**src/rtl/conv_stream_folded.sv**
```systemverilog
// Streaming 1-D valid convolution with a folded MAC: LANES multipliers are time-shared
// over F_SIZE/LANES cycles per output while a shift-register window slides over X.
module conv_stream_folded #(
  parameter int DATA_WIDTH_X = 8,
  parameter int DATA_WIDTH_F = 8,
  parameter int X_SIZE       = 128,
  parameter int F_SIZE       = 32,
  parameter int LANES        = 4,
  parameter int Y_WIDTH      = 16,
  parameter int SAT_EN       = 1
) (
  input  logic                    clk,
  input  logic                    reset,
  input  logic [DATA_WIDTH_X-1:0] s_data_in_x,
  input  logic                    s_valid_x,
  output logic                    s_ready_x,
  input  logic [DATA_WIDTH_F-1:0] s_data_in_f,
  input  logic                    s_valid_f,
  output logic                    s_ready_f,
  input  logic                    relu_en,
  output logic [Y_WIDTH-1:0]      m_data_out_y,
  output logic                    m_valid_y,
  input  logic                    m_ready_y
);
  localparam int ACC_W   = DATA_WIDTH_X + DATA_WIDTH_F + $clog2(F_SIZE);
  localparam int PW      = DATA_WIDTH_X + DATA_WIDTH_F;
  localparam int EXT_W   = (Y_WIDTH > ACC_W) ? Y_WIDTH : ACC_W;
  localparam int MAC_CYC = F_SIZE / LANES;
  localparam int NOUT    = X_SIZE - F_SIZE + 1;
  localparam int CW      = $clog2(F_SIZE + 1);
  localparam int IW      = (F_SIZE > 1) ? $clog2(F_SIZE) : 1;
  localparam int MCW     = (MAC_CYC > 1) ? $clog2(MAC_CYC) : 1;
  localparam int OCW     = $clog2(NOUT + 1);

  localparam logic [CW-1:0]  F_FULL   = CW'(F_SIZE);
  localparam logic [MCW-1:0] MAC_LAST = MCW'(MAC_CYC - 1);
  localparam logic [OCW-1:0] OUT_LAST = OCW'(NOUT - 1);
  localparam logic signed [EXT_W-1:0] Y_MAX = {{(EXT_W-Y_WIDTH+1){1'b0}}, {(Y_WIDTH-1){1'b1}}};
  localparam logic signed [EXT_W-1:0] Y_MIN = {{(EXT_W-Y_WIDTH+1){1'b1}}, {(Y_WIDTH-1){1'b0}}};

  // Handshake rule for every port pair: a beat moves on the rising clk edge where
  // valid && ready are both high; ready is a function of registered state only.
  typedef enum logic [1:0] {S_LOAD, S_MAC, S_OUT, S_SHIFT} state_t;
  state_t state, state_nxt;

  logic signed [DATA_WIDTH_X-1:0] win   [F_SIZE];
  logic signed [DATA_WIDTH_F-1:0] f_mem [F_SIZE];
  logic [CW-1:0]           f_cnt, x_cnt;
  logic [MCW-1:0]          mac_cnt;
  logic [OCW-1:0]          out_cnt;
  logic signed [ACC_W-1:0] acc, lane_sum, acc_nxt;
  logic signed [PW-1:0]    lane_prod;
  logic [IW-1:0]           lane_idx;
  logic                    relu_q, valid_q;
  logic [Y_WIDTH-1:0]      y_q;
  logic                    f_fire, x_fire, y_fire, load_full, mac_last, out_last;

  assign f_fire    = s_valid_f && s_ready_f;
  assign x_fire    = s_valid_x && s_ready_x;
  assign y_fire    = m_valid_y && m_ready_y;
  assign load_full = (f_cnt == F_FULL) && (x_cnt == F_FULL);
  assign mac_last  = (mac_cnt == MAC_LAST);
  assign out_last  = (out_cnt == OUT_LAST);

  always_ff @(posedge clk) begin
    if (!reset) state <= S_LOAD;
    else        state <= state_nxt;
  end

  always_comb begin
    state_nxt = state;
    case (state)
      S_LOAD:  if (load_full) state_nxt = S_MAC;
      S_MAC:   if (mac_last)  state_nxt = S_OUT;
      S_OUT:   if (y_fire)    state_nxt = out_last ? S_LOAD : S_SHIFT;
      S_SHIFT: if (x_fire)    state_nxt = S_MAC;
      default: state_nxt = S_LOAD;
    endcase
  end

  always_comb begin
    s_ready_f    = reset && (state == S_LOAD) && (f_cnt != F_FULL);
    s_ready_x    = reset && (((state == S_LOAD) && (x_cnt != F_FULL)) || (state == S_SHIFT));
    m_valid_y    = valid_q;
    m_data_out_y = y_q;
  end

  // Partial dot product of the taps handled in the current MAC cycle.
  always_comb begin
    lane_sum  = '0;
    lane_idx  = '0;
    lane_prod = '0;
    for (int l = 0; l < LANES; l++) begin
      lane_idx  = IW'(int'(mac_cnt) * LANES + l);
      lane_prod = win[lane_idx] * f_mem[lane_idx];
      lane_sum  = lane_sum + ACC_W'(lane_prod);
    end
    acc_nxt = acc + lane_sum;
  end

  function automatic logic [Y_WIDTH-1:0] post_proc(input logic signed [ACC_W-1:0] a,
                                                   input logic relu);
    logic signed [EXT_W-1:0] v;
    v = EXT_W'(a);
    if (relu && (v < 0)) v = '0;
    if (SAT_EN != 0) begin
      if (v > Y_MAX)      v = Y_MAX;
      else if (v < Y_MIN) v = Y_MIN;
    end
    return v[Y_WIDTH-1:0];
  endfunction

  always_ff @(posedge clk) begin
    if (!reset) begin
      f_cnt   <= '0;
      x_cnt   <= '0;
      mac_cnt <= '0;
      out_cnt <= '0;
      acc     <= '0;
      relu_q  <= 1'b0;
      valid_q <= 1'b0;
      y_q     <= '0;
    end else begin
      if (f_fire) begin
        f_mem[f_cnt[IW-1:0]] <= s_data_in_f;
        f_cnt                <= f_cnt + 1'b1;
        if (f_cnt == '0) relu_q <= relu_en;
      end
      // The window always shifts on an X beat, so after F_SIZE loads win[0] holds the oldest sample.
      if (x_fire) begin
        for (int i = 0; i < F_SIZE - 1; i++) win[i] <= win[i+1];
        win[F_SIZE-1] <= s_data_in_x;
        if (state == S_LOAD) x_cnt <= x_cnt + 1'b1;
      end
      case (state)
        S_LOAD: if (load_full) begin
          acc     <= '0;
          mac_cnt <= '0;
        end
        S_MAC: begin
          acc     <= acc_nxt;
          mac_cnt <= mac_cnt + 1'b1;
          if (mac_last) begin
            y_q     <= post_proc(acc_nxt, relu_q);
            valid_q <= 1'b1;
          end
        end
        S_OUT: if (y_fire) begin
          valid_q <= 1'b0;
          out_cnt <= out_cnt + 1'b1;
          if (out_last) begin
            f_cnt   <= '0;
            x_cnt   <= '0;
            out_cnt <= '0;
          end
        end
        S_SHIFT: if (x_fire) begin
          acc     <= '0;
          mac_cnt <= '0;
        end
        default: ;
      endcase
    end
  end
endmodule

```
**config.mk**
```make
export PLATFORM = ihp-sg13g2
export DESIGN_NAME = conv_stream_folded
export DESIGN_NICKNAME = d
export VERILOG_FILES = /design/src/rtl/conv_stream_folded.sv
export SDC_FILE = /design/constraint.sdc
export NUM_CORES = 1
export LEC_CHECK = 0
export BUFFER_PORTS_ARGS = -buffer_cell sg13g2_buf_2
export CELL_PAD_IN_SITES_DETAIL_PLACEMENT = 0
export CELL_PAD_IN_SITES_GLOBAL_PLACEMENT = 1
export CORE_MARGIN = 20
export CORE_UTILIZATION = 53
export CTS_CLUSTER_SIZE = 6
export DETAILED_ROUTE_END_ITERATION = 7
export GPL_TIMING_DRIVEN = 0
export PLACE_DENSITY = 0.84
export SLEW_MARGIN = 20
export SYNTH_ARGS = -nofsm -noshare
export SYNTH_HDL_FRONTEND = slang
export SYNTH_SLANG_ARGS = --single-unit
```
**constraint.sdc**
```tcl
create_clock -name clk -period 7.45 [get_ports clk]
set_clock_uncertainty 0.05 [all_clocks]
set_input_delay 0 -clock clk [delete_from_list [all_inputs] [get_ports clk]]
set_output_delay 0 -clock clk [all_outputs]
set_load 0.02 [all_outputs]
```
# Yosys cells after proc, flatten, opt, wreduce, memory -nomap -nowiden
# Memory sizes are Yosys's and may differ from the RTL's. A register that Yosys moved wholly into a read port is not among the register bits.
# Index checks and enable logic that the tools add are counted.
# W data, S select, Z words.
[word_totals]
inputBits = 22
ff_bits = 63
ramBits = 512
mem_count = 2
[mem_list]
columns = ["name", "depth", "width", "read_ports", "rd_ports_with_merged_regs", "wr", "line", "rtl"]
rows = [
  ["f_mem", 32, 8, 4, 1, 1, "47", "logic signed [DATA_WIDTH_F-1:0] f_mem [F_SIZE];"],
  ["win", 32, 8, 35, 1, 32, "46", "logic signed [DATA_WIDTH_X-1:0] win [F_SIZE];"],
]
[classes]
n_reduce_logical = 20
muxes = 41
mul = 4
order_cmp = 3
addsub = 11
n_eq_ne = 13
[op_table]
columns = ["op", "count"]
rows = [
  ["$mux W21", 6],
  ["$mul A8 B8 Y16", 4],
  ["$pmux W21 S3", 1],
  ["$mux W6", 9],
  ["$mux W16", 2],
  ["$add A21 B19 Y21", 1],
  ["$gt A21 B16 Y1 const B", 1],
  ["$lt A21 B1 Y1 const B", 1],
  ["$lt A21 B16 Y1 const B", 1],
  ["$mux W5", 4],
  ["$add A18 B16 Y19", 1],
  ["$add A17 B16 Y18", 1],
  ["$add A16 B16 Y17", 1],
  ["$add A6 B1 Y6 const B", 2],
  ["$eq A6 B6 Y1 const B", 2],
  ["$ne A6 B6 Y1 const B", 2],
  ["$add A5 B2 Y5 const B", 2],
  ["$mux W2", 5],
  ["$logic_and A1 B1 Y1", 9],
  ["$pmux W3 S3", 1],
  ["$mux W1", 8],
  ["$ne A2 B2 Y1 const B", 4],
  ["$pmux W2 S4", 1],
  ["$add A7 B1 Y7 const B", 1],
  ["17 further kinds", 22],
]

# Depth between registers and ports, before layout
# Gate-level depths: netlist of run 1.
# An unclocked memory read counts as a cell.
[logic_depth]
word_depth = 16
mapped_depth = 49
ltp_nobuf = 31

# Least setup slack after synthesis of run 1
# OpenSTA, ideal clock, no wires.
[synth_timing]
path_type = "flip-flop to flip-flop"
from = "register mac_cnt[0]"
to = "register y_q[10], in the netlist m_data_out_y[10]"
path_stages_with_launch = 43
required_ns = 7.280
period_less_slack_ns = 5.183
t_arrival_ns = 5.013
setup_slack_ns = 2.267
n_path_buf = 12
cell_sequence = "dfrbpq_1 -> buf_8 -> buf_16 -> buf_16 -> buf_8 -> buf_8 -> mux4_1 -> mux2_1 -> buf_8 -> buf_8 -> nand2_1 -> xor2_1 -> xor2_1 -> a21o_1 -> buf_1 -> nand2_1 -> xnor2_1 -> xor2_1 -> (+7 left out) -> nor4_1 -> or4_1 -> o21ai_1 -> o21ai_1 -> nor4_2 -> o21ai_1 -> a22oi_1 -> buf_8 -> nand2_2 -> a21oi_1 -> o21ai_1 -> xor2_1 -> nand4_1 -> o21ai_1 -> buf_8 -> buf_8 -> a21oi_2 -> nor2_2"
[synth_between]
elab_chain_len = 16
elab_cells_between_ends = 24
cone_classes = "add/sub (7); mul (3); order compare (3); eq/ne (1); mux (6); reduce/logical (2); memory (2)"
[synth_rtl]
columns = ["item", "line", "rtl"]
rows = [
  ["from (decl)", "49", "logic [MCW-1:0] mac_cnt;"],
  ["from (signal assigned)", "142", "mac_cnt <= mac_cnt + 1'b1;"],
  ["$add A5 B1 Y5", "94", "lane_idx = IW'(int'(mac_cnt) * LANES + l);"],
  ["$mem_v2 Z32 W8, on equally long branches", "--", ""],
  ["$mul A8 B8 Y16", "95", "lane_prod = win[lane_idx] * f_mem[lane_idx];"],
  ["$add A16 B16 Y17", "96", "lane_sum = lane_sum + ACC_W'(lane_prod);"],
  ["$add A17 B16 Y18", "96", ""],
  ["$add A18 B16 Y19", "96", ""],
  ["$add A21 B19 Y21", "98", "acc_nxt = acc + lane_sum;"],
  ["$lt A21 B1 Y1", "105", "if (relu && (v < 0)) v = '0;"],
  ["$logic_and A1 B1 Y1", "105", ""],
  ["$mux W21", "105", ""],
  ["$mux W21", "143", "if (mac_last) begin"],
  ["$mux W21", "135", "case (state)"],
  ["$mux W21", "114", "if (!reset) begin"],
  ["$lt A21 B16 Y1", "108", "else if (v < Y_MIN) v = Y_MIN;"],
  ["$mux W16", "108", ""],
  ["$mux W16", "107", "if (v > Y_MAX) v = Y_MAX;"],
  ["to (signal assigned)", "144", "y_q <= post_proc(acc_nxt, relu_q);"],
  ["to (decl)", "55", "logic [Y_WIDTH-1:0] y_q;"],
]
# Parallel ways exist; a longest one is shown, timed or not. The select of a mux whose other input is x is not followed.
# A chain may end at the register's enable or synchronous reset.

==> results of run 1 <==
## layer usage
layer   share of wire [%]  vias up  GRT usage, %
Metal1                  -    20800             -
Metal2                 50    19860         34.96
Metal3                 41     1605         21.53
Metal4                8.1       37         1.901
Metal5               0.21        -       0.04836
## cell type report
cell class / count / area (um^2) / share of cell area, %
inverters: 101 / 566.1 / 0.5683
multi-input cells: 4135 / 50740 / 50.94
flip-flops and latches: 578 / 28320 / 28.43
plain buffers: 621 / 6240 / 6.264
clock buffers: 129 / 5851 / 5.875
tie cells: 578 / 4195 / 4.211
clock inverters: 2 / 14.52 / 0.01457
repair buffers: 392 / 3683 / 3.698
## Yosys cell counts, types with 70 or more instances
master / instances
dfrbpq_1: 578
a22oi_1: 127
inv_1: 98
nor2_1: 378
mux2_1: 651
xnor2_1: 494
o21ai_1: 349
buf_1: 414
nand2_1: 545
mux4_1: 120
a21oi_1: 276
buf_2: 98
or2_1: 70
a21o_1: 100
nand3_1: 159
nand2b_1: 106
xor2_1: 188
and2_1: 151
## stage by stage
step	setup TNS, ns	cell area [um^2]	utilization (%)	hold WS [ns]	total power [W]
floorplan	0	89930	-	0.07919	0.006708
CTS	0	98830	61.98	0.03256	0.01121
detailed placement	-47.89	92060	57.73	0.1401	0.007479
global route	-0.06737	99610	62.47	0.02550	0.01166
global placement	0	90210	56.57	0.1385	0.007368
finish	0	99610	62.47	0.1836	0.01131
## worst min-delay path: cells and delay by family
kind	cells	cell delay, ns
buffers and inverters	2	0.46
AOI/OAI and AO/OA	1	0.06
and+or+nand+nor	1	0.04
## cell families after synthesis
group           synth area share [%]
other cells                 0.008465
xor+xnor                       11.55
buf+inv                        7.887
compound gates                 10.92
simple gates                   17.50
flops                          33.03
mux                            19.11
## state kept, by name, summed over array words and instances (netlist names), named ones only
signal        cells
acc              21
mac_cnt           3
state             2
win             256
m_valid_y         1
out_cnt           7
relu_q            1
x_cnt             6
m_data_out_y     16
f_cnt             6
f_mem           256
## power groups by stage
stage | sequential (W) | combinational, W | clock (W)
floorplan | 0.00482 | 0.00189 | 0
global placement | 0.00492 | 0.00245 | 0
detailed placement | 0.00493 | 0.00255 | 0
CTS | 0.00490 | 0.00271 | 0.00359
global route | 0.00494 | 0.00302 | 0.00371
finish | 0.00491 | 0.00278 | 0.00361
## repair_timing
| item | CTS | global route |
|---|---|---|
| resized for setup | 68 | 69 |
| pin swaps | 25 | 50 |
| setup endpoints to repair | 29 | 18 |
| setup buffers | 32 | 46 |
| hold buffers | 20 | 8 |
| endpoints found under the hold margin | 76 | 8 |
## worst paths after layout
| path | cells after the start | startpoint | slack, ns | to |
|---|---|---|---|---|
| min | 4 | reset | 0.18 | m_data_out_y[0]$_SDFFE_PN0P_ |
| max reg2reg | 52 | flip-flop | 0.29 | m_data_out_y[11]$_SDFFE_PN0P_ |
| min reg2reg | 1 | win[8][7]$_DFFE_PP_ | 0.21 | win[7][7]$_DFFE_PP_ |
| max | 52 | flip-flop | 0.29 | m_data_out_y[11]$_SDFFE_PN0P_ |
==> summary.md, run 1 <==
| Metric | Value |
|---|---|
| WP data required | 7.63 ns |
| Highest-count cells in the layout ignoring fill and taps | buf_1 (661), mux2_1 (643), dfrbpq_1 (578), tiehi (578), nand2_1 (542) |
| Core Area | 159,500 um^2 |
| Most used DFF post-synth | dfrbpq_1 |
| Synth warnings | 1 |
| Max cap viols | 0 |
| Top-area cell type share of the netlist area | 33.03% |
| Clk buf depth | 3 |
| Routed Antenna Nets | 0 |
| Initial DRC Count | 2,890 |
| HPWL Detailed | 179,600 um |
| Net switching power | 0.002874 W |
| Clock Sinks | 578 |
| Hold Crit Class | primary input to flip-flop |
| Routed wire per std cell | 34.01 um |
| Finished Layout Cells | 6,536 |
| Worst skew pair latency | 0.39 ns |
| Total CTS buffers | 114 |
| Grt total ovfl | 0 |
| Area leader, netlist | dfrbpq_1 |
| Critical Path AT | 7.34 ns |
| Tightest Pin Transition | 0.5192 ns |
| Sw frac | 25.43% |
| Fillers | 8,175 |
| Core Rows | 105 |
| Clock transition at path regs | 0.02 ns |
| N_diodes | 0 |
| Leak | 4362 nW |
| Most common cell after layout, fill and taps aside | buf_1 |
| Chip height | 442.2 um |
| Peak VDD IR | 3.217 mV |
| Metal4 WL | 18,000 um |
| Total Routing Usage GR | 14.24% |
| Share of layout cells above drive strength 1 | 7.879% |
| Clk Tree Root Cell | buf_16 |
| Violated checks | max-fanout violations |
| Slew margin rel. | 79.29% |
| Status | finished, violations left |
| Final worst path period need | 7.156 ns |
| Synth Cell Area | 85,740 um^2 |
| Vias in the first global route | 40,500 |
| Fmax | 0.1397 GHz |
| Top cells by area, synth | dfrbpq_1 (33%), mux2_1 (14%), xnor2_1 (8.4%), mux4_1 (5.3%), nand2_1 (4.6%) |
| GPL Wtd Cong | 0.4959 |
| Pwr per Cell Area | 113.5 nW/um^2 |
| Crit path capture type | flip-flop |
| Die Width | 442.2 um |
| Slowest stage cell on the critical path | xor2_1 |
| # IOs | 41 |
| Htree depth | 4 |
| First-pass GRT wire length | 317,200 um |
| Area delta synth->final | 16.17% |
| Final hold violations | 0 |
| CTS tree | done |
| Critical Path Fanout Max | 8 |
| Critical path class | flip-flop to flip-flop |
| Max-fanout violation count | 1 |
| Internal power | 0.008427 W |
| Clock network power share | 32.0% |
| Port Buf Inserts | 31 |
| Nets | 6,543 |
| Worst path max stage delay | 0.24 ns |
| Combinational Power Share | 24.6% |
| PnR worst setup slack | 0.2938 ns |
| Drt pass-1 iters | 7 |
| #FFs+latches synth | 578 |
| Die area | 195,600 um^2 |
| Starting Density | 53.77% |
| Post-Route WL | 222,300 um |
| Pre-CTS setup slack | -2.304 ns |
| Routed length on Metal3 | 92,160 um |
| Syn_area_per_cell | 15.77 um^2 |
| Post-DR vias/cell | 6.471 |
| DRC Markers | 0 |
| Via count | 42,300 |
| Largest net degree at the start of global routing | 17 |
| CP Launch Type | flip-flop |
| Placed insts | 6,301 |
| Seq/Total Area, Yosys | 33.03% |
| Pins Over Slew Limit | 0 |
| Number of well taps | 0 |
| Setup Viol. Count Final | 0 |
| Seq pwr share | 43.5% |
| Cells after Synth | 5,438 |
| Initial antenna violation count | 0 |
| Crit share post-route | 96.06% |
| Metal2 wire length | 111,600 um |
| Most common cell on crit path | buf_8 |
| Cell family with most CP delay | buffers and inverters |
| Synth unique cells | 40 |
| CP bufs+invs | 21 |
Note: power is estimated with default switching activity, not from simulation.
==> run 2, diff against run 1 <==
Settings changed: CAP_MARGIN from default to 20, PLACE_DENSITY 0.84 to 0.95.
==> run 2 against run 1 <==
The run still ends with max-fanout violations unresolved. Design area up 0.37%. Register-to-register slack better by 0.03 ns. Sequential share of layout area is 0.10 points lower. Sequential power is essentially flat. Highest routed layer unchanged.
==> summary.md, run 2 (synthesized netlist as in run 1, its figures left out) <==
| Metric | Value |
|---|---|
| Finished Layout Cells | 6,561 (+0.38%) |
| Grt total ovfl | 0 (unchanged) |
| Htree depth | 4 (unchanged) |
| Initial DRC Count | 3,506 (+21%) |
| Fmax | 0.1404 GHz (+0.45%) |
| Reg-to-Reg End | acc[14]$_SDFFE_PN0P_ |
| Via count | 43,960 (+3.9%) |
| Core Area | 159,500 um^2 (unchanged) |
| # IOs | 41 (unchanged) |
| GPL Wtd Cong | 0.5258 (+6.0%) |
| Leak | 4424 nW (+1.4%) |
| Clock transition at path regs | 0.02 ns (about the same) |
| WP data required | 7.64 ns (about the same) |
| Peak VDD IR | 2.770 mV (-14%) |
| Critical Path AT | 7.31 ns (-0.03 ns) |
| Die area | 195,600 um^2 (unchanged) |
| Drt pass-1 iters | 5 (-2) |
| Total CTS buffers | 114 (unchanged) |
| Hold Crit Class | primary input to flip-flop |
| Routed Antenna Nets | 0 (unchanged) |
| Metal2 wire length | 110,000 um (-1.4%) |
| Hold Path Stages | 4 (unchanged) |
| Slowest stage cell on the critical path | mux4_1 |
| Most common cell after layout, fill and taps aside | buf_1 |
| Clock Sinks | 578 (unchanged) |
| Max-fanout violation count | 1 (unchanged) |
| Pwr per Cell Area | 112.8 nW/um^2 (-0.59%) |
| HPWL Detailed | 176,000 um (-2.0%) |
| Highest-count cells in the layout ignoring fill and taps | buf_1 (674), mux2_1 (642), dfrbpq_1 (578), tiehi (578), nand2_1 (534) |
| Die Width | 442.2 um (unchanged) |
| Crit share post-route | 95.63% (-0.43 points) |
| CP Launch Type | flip-flop |
| Core Rows | 105 (unchanged) |
| Final hold violations | 0 (unchanged) |
| CTS tree | done |
| Routed wire per std cell | 34.75 um (+2.2%) |
| Max cap viols | 0 (unchanged) |
| Worst skew pair latency | 0.35 ns (-0.04 ns) |
| Critical Path Fanout Max | 8 (unchanged) |
| Post-Route WL | 228,000 um (+2.6%) |
| Vias in the first global route | 41,170 (+1.7%) |
| Starting Density | 53.77% (unchanged) |
| Metal4 WL | 24,430 um (+36%) |
| Total Routing Usage GR | 14.56% (+0.32 points) |
| Number of well taps | 0 (unchanged) |
| Sum Neg Setup Slack | 0 ns (unchanged) |
| Reg2Reg Depth | 61 (+17%) |
| Final worst path period need | 7.125 ns (-0.03169 ns) |
| Status | finished, violations left |
| Fillers | 7,761 (-5.1%) |
| N_diodes | 0 (unchanged) |
| Violated checks | max-fanout violations |
| Pre-CTS setup slack | -2.305 ns (-0.001210 ns) |
| Post-DR vias/cell | 6.701 (+3.5%) |
| Crit path capture type | flip-flop |
| Share of layout cells above drive strength 1 | 8.398% (+0.52 points) |
| First-pass GRT wire length | 325,900 um (+2.8%) |
| Most common cell on crit path | buf_1 |
| Chip height | 442.2 um (unchanged) |
| DRC Markers | 0 (unchanged) |
| Hold worst-path end | win[16][7]$_DFFE_PP_ |
| Clk buf depth | 3 (unchanged) |
| Hold_ws | 0.07190 ns (-0.1117 ns) |
| R2R setup slack | 0.33 ns (+0.03 ns) |
| Total power | 0.01128 W (-0.22%) |
| Worst min-delay path startpoint | s_valid_x |
| Worst path max stage delay | 0.29 ns (+0.05 ns) |
| Worst setup path startpoint | mac_cnt[0]$_SDFFE_PN0P_ |
| Critical path class | flip-flop to flip-flop |
| Initial antenna violation count | 0 (unchanged) |
| Largest net degree at the start of global routing | 17 (unchanged) |
| Nets | 6,568 (+0.38%) |
| PnR worst setup slack | 0.3254 ns (+0.03169 ns) |
| Placed insts | 6,301 (unchanged) |
| Area delta synth->final | 16.60% |
| Slew margin rel. | 82.10% (+2.8 points) |
| Tightest Pin Transition | 0.4489 ns (-0.07031 ns) |
| Port Buf Inserts | 31 (unchanged) |
| Setup Viol. Count Final | 0 (unchanged) |
| Routed length on Metal3 | 92,800 um (+0.69%) |
| Clk Tree Root Cell | buf_16 |
| Reg2reg start | mac_cnt[0]$_SDFFE_PN0P_ |
| Pins Over Slew Limit | 0 (unchanged) |
==> run 2: layout make-up <==
cell class / instances / area, um^2 / share of cell area, %
clock inverters: 1 / 5.443 / 0.005445
tie cells: 578 / 4195 / 4.196
repair buffers: 415 / 3912 / 3.913
plain buffers: 623 / 6291 / 6.292
inverters: 101 / 566.1 / 0.5662
multi-input cells: 4135 / 50820 / 50.83
flip-flops and latches: 578 / 28320 / 28.32
clock buffers: 130 / 5875 / 5.876
==> run 2: critical path, delay by kind of cell (launching register included) <==
family	cells	cell delay, ns
multiplexers	2	0.50
buffers and inverters	34	3.19
AND/OR/NAND/NOR	7	0.80
XOR/XNOR	11	1.55
AO/OA/AOI/OAI	7	0.68
flip-flops	1	0.18
==> run 2: how the worst max path moves through the flow <==
stage,endpoint,slack [ns],depth (start not counted)
after floorplan,m_data_out_y[10]$_SDFFE_PN0P_,2.27,42
after global placement,m_data_out_y[14]$_SDFFE_PN0P_,0.73,42
final,acc[14]$_SDFFE_PN0P_,0.33,61
after CTS,m_data_out_y[6]$_SDFFE_PN0P_,0.002,50
after global routing,acc[14]$_SDFFE_PN0P_,-0.06,60
after detailed placement,m_data_out_y[14]$_SDFFE_PN0P_,-2.31,49
==> run 2: stage by stage <==
| stage | cell area [um^2] | util (%) |
|---|---|---|
| 2_1_floorplan | 89930 | - |
| 3_5_place_dp | 92060 | 57.73 |
| 6_report | 99980 | 62.70 |
| 3_3_place_gp | 90210 | 56.57 |
| 5_1_grt | 99980 | 62.70 |
| 4_1_cts | 98910 | 62.03 |
==> run 2: what timing repair did <==
| item | in CTS | in global routing |
|---|---|---|
| resized for setup | 73 | 116 |
| pin swaps | 25 | 79 |
| endpoints found under the setup margin | 29 | 21 |
| setup buffers | 46 | 65 |
| hold buffers | 20 | 0 |
| endpoints found under the hold margin | 83 | 0 |
==> run 2: where the power goes <==
| part | internal (W) | total [W] | switching (W) |
|---|---|---|---|
| sequential | 0.00468 | 0.00492 | 0.000244 |
| combinational | 0.00121 | 0.00272 | 0.00151 |
| clock | 0.00251 | 0.00363 | 0.00112 |
==> run 2: per-layer routing <==
metal	share of wire, %	vias up	track usage, %
Metal1	-	20860	-
Metal5	0.32	-	0.09672
Metal4	11	58	2.879
Metal3	41	2283	21.50
Metal2	48	20770	35.38
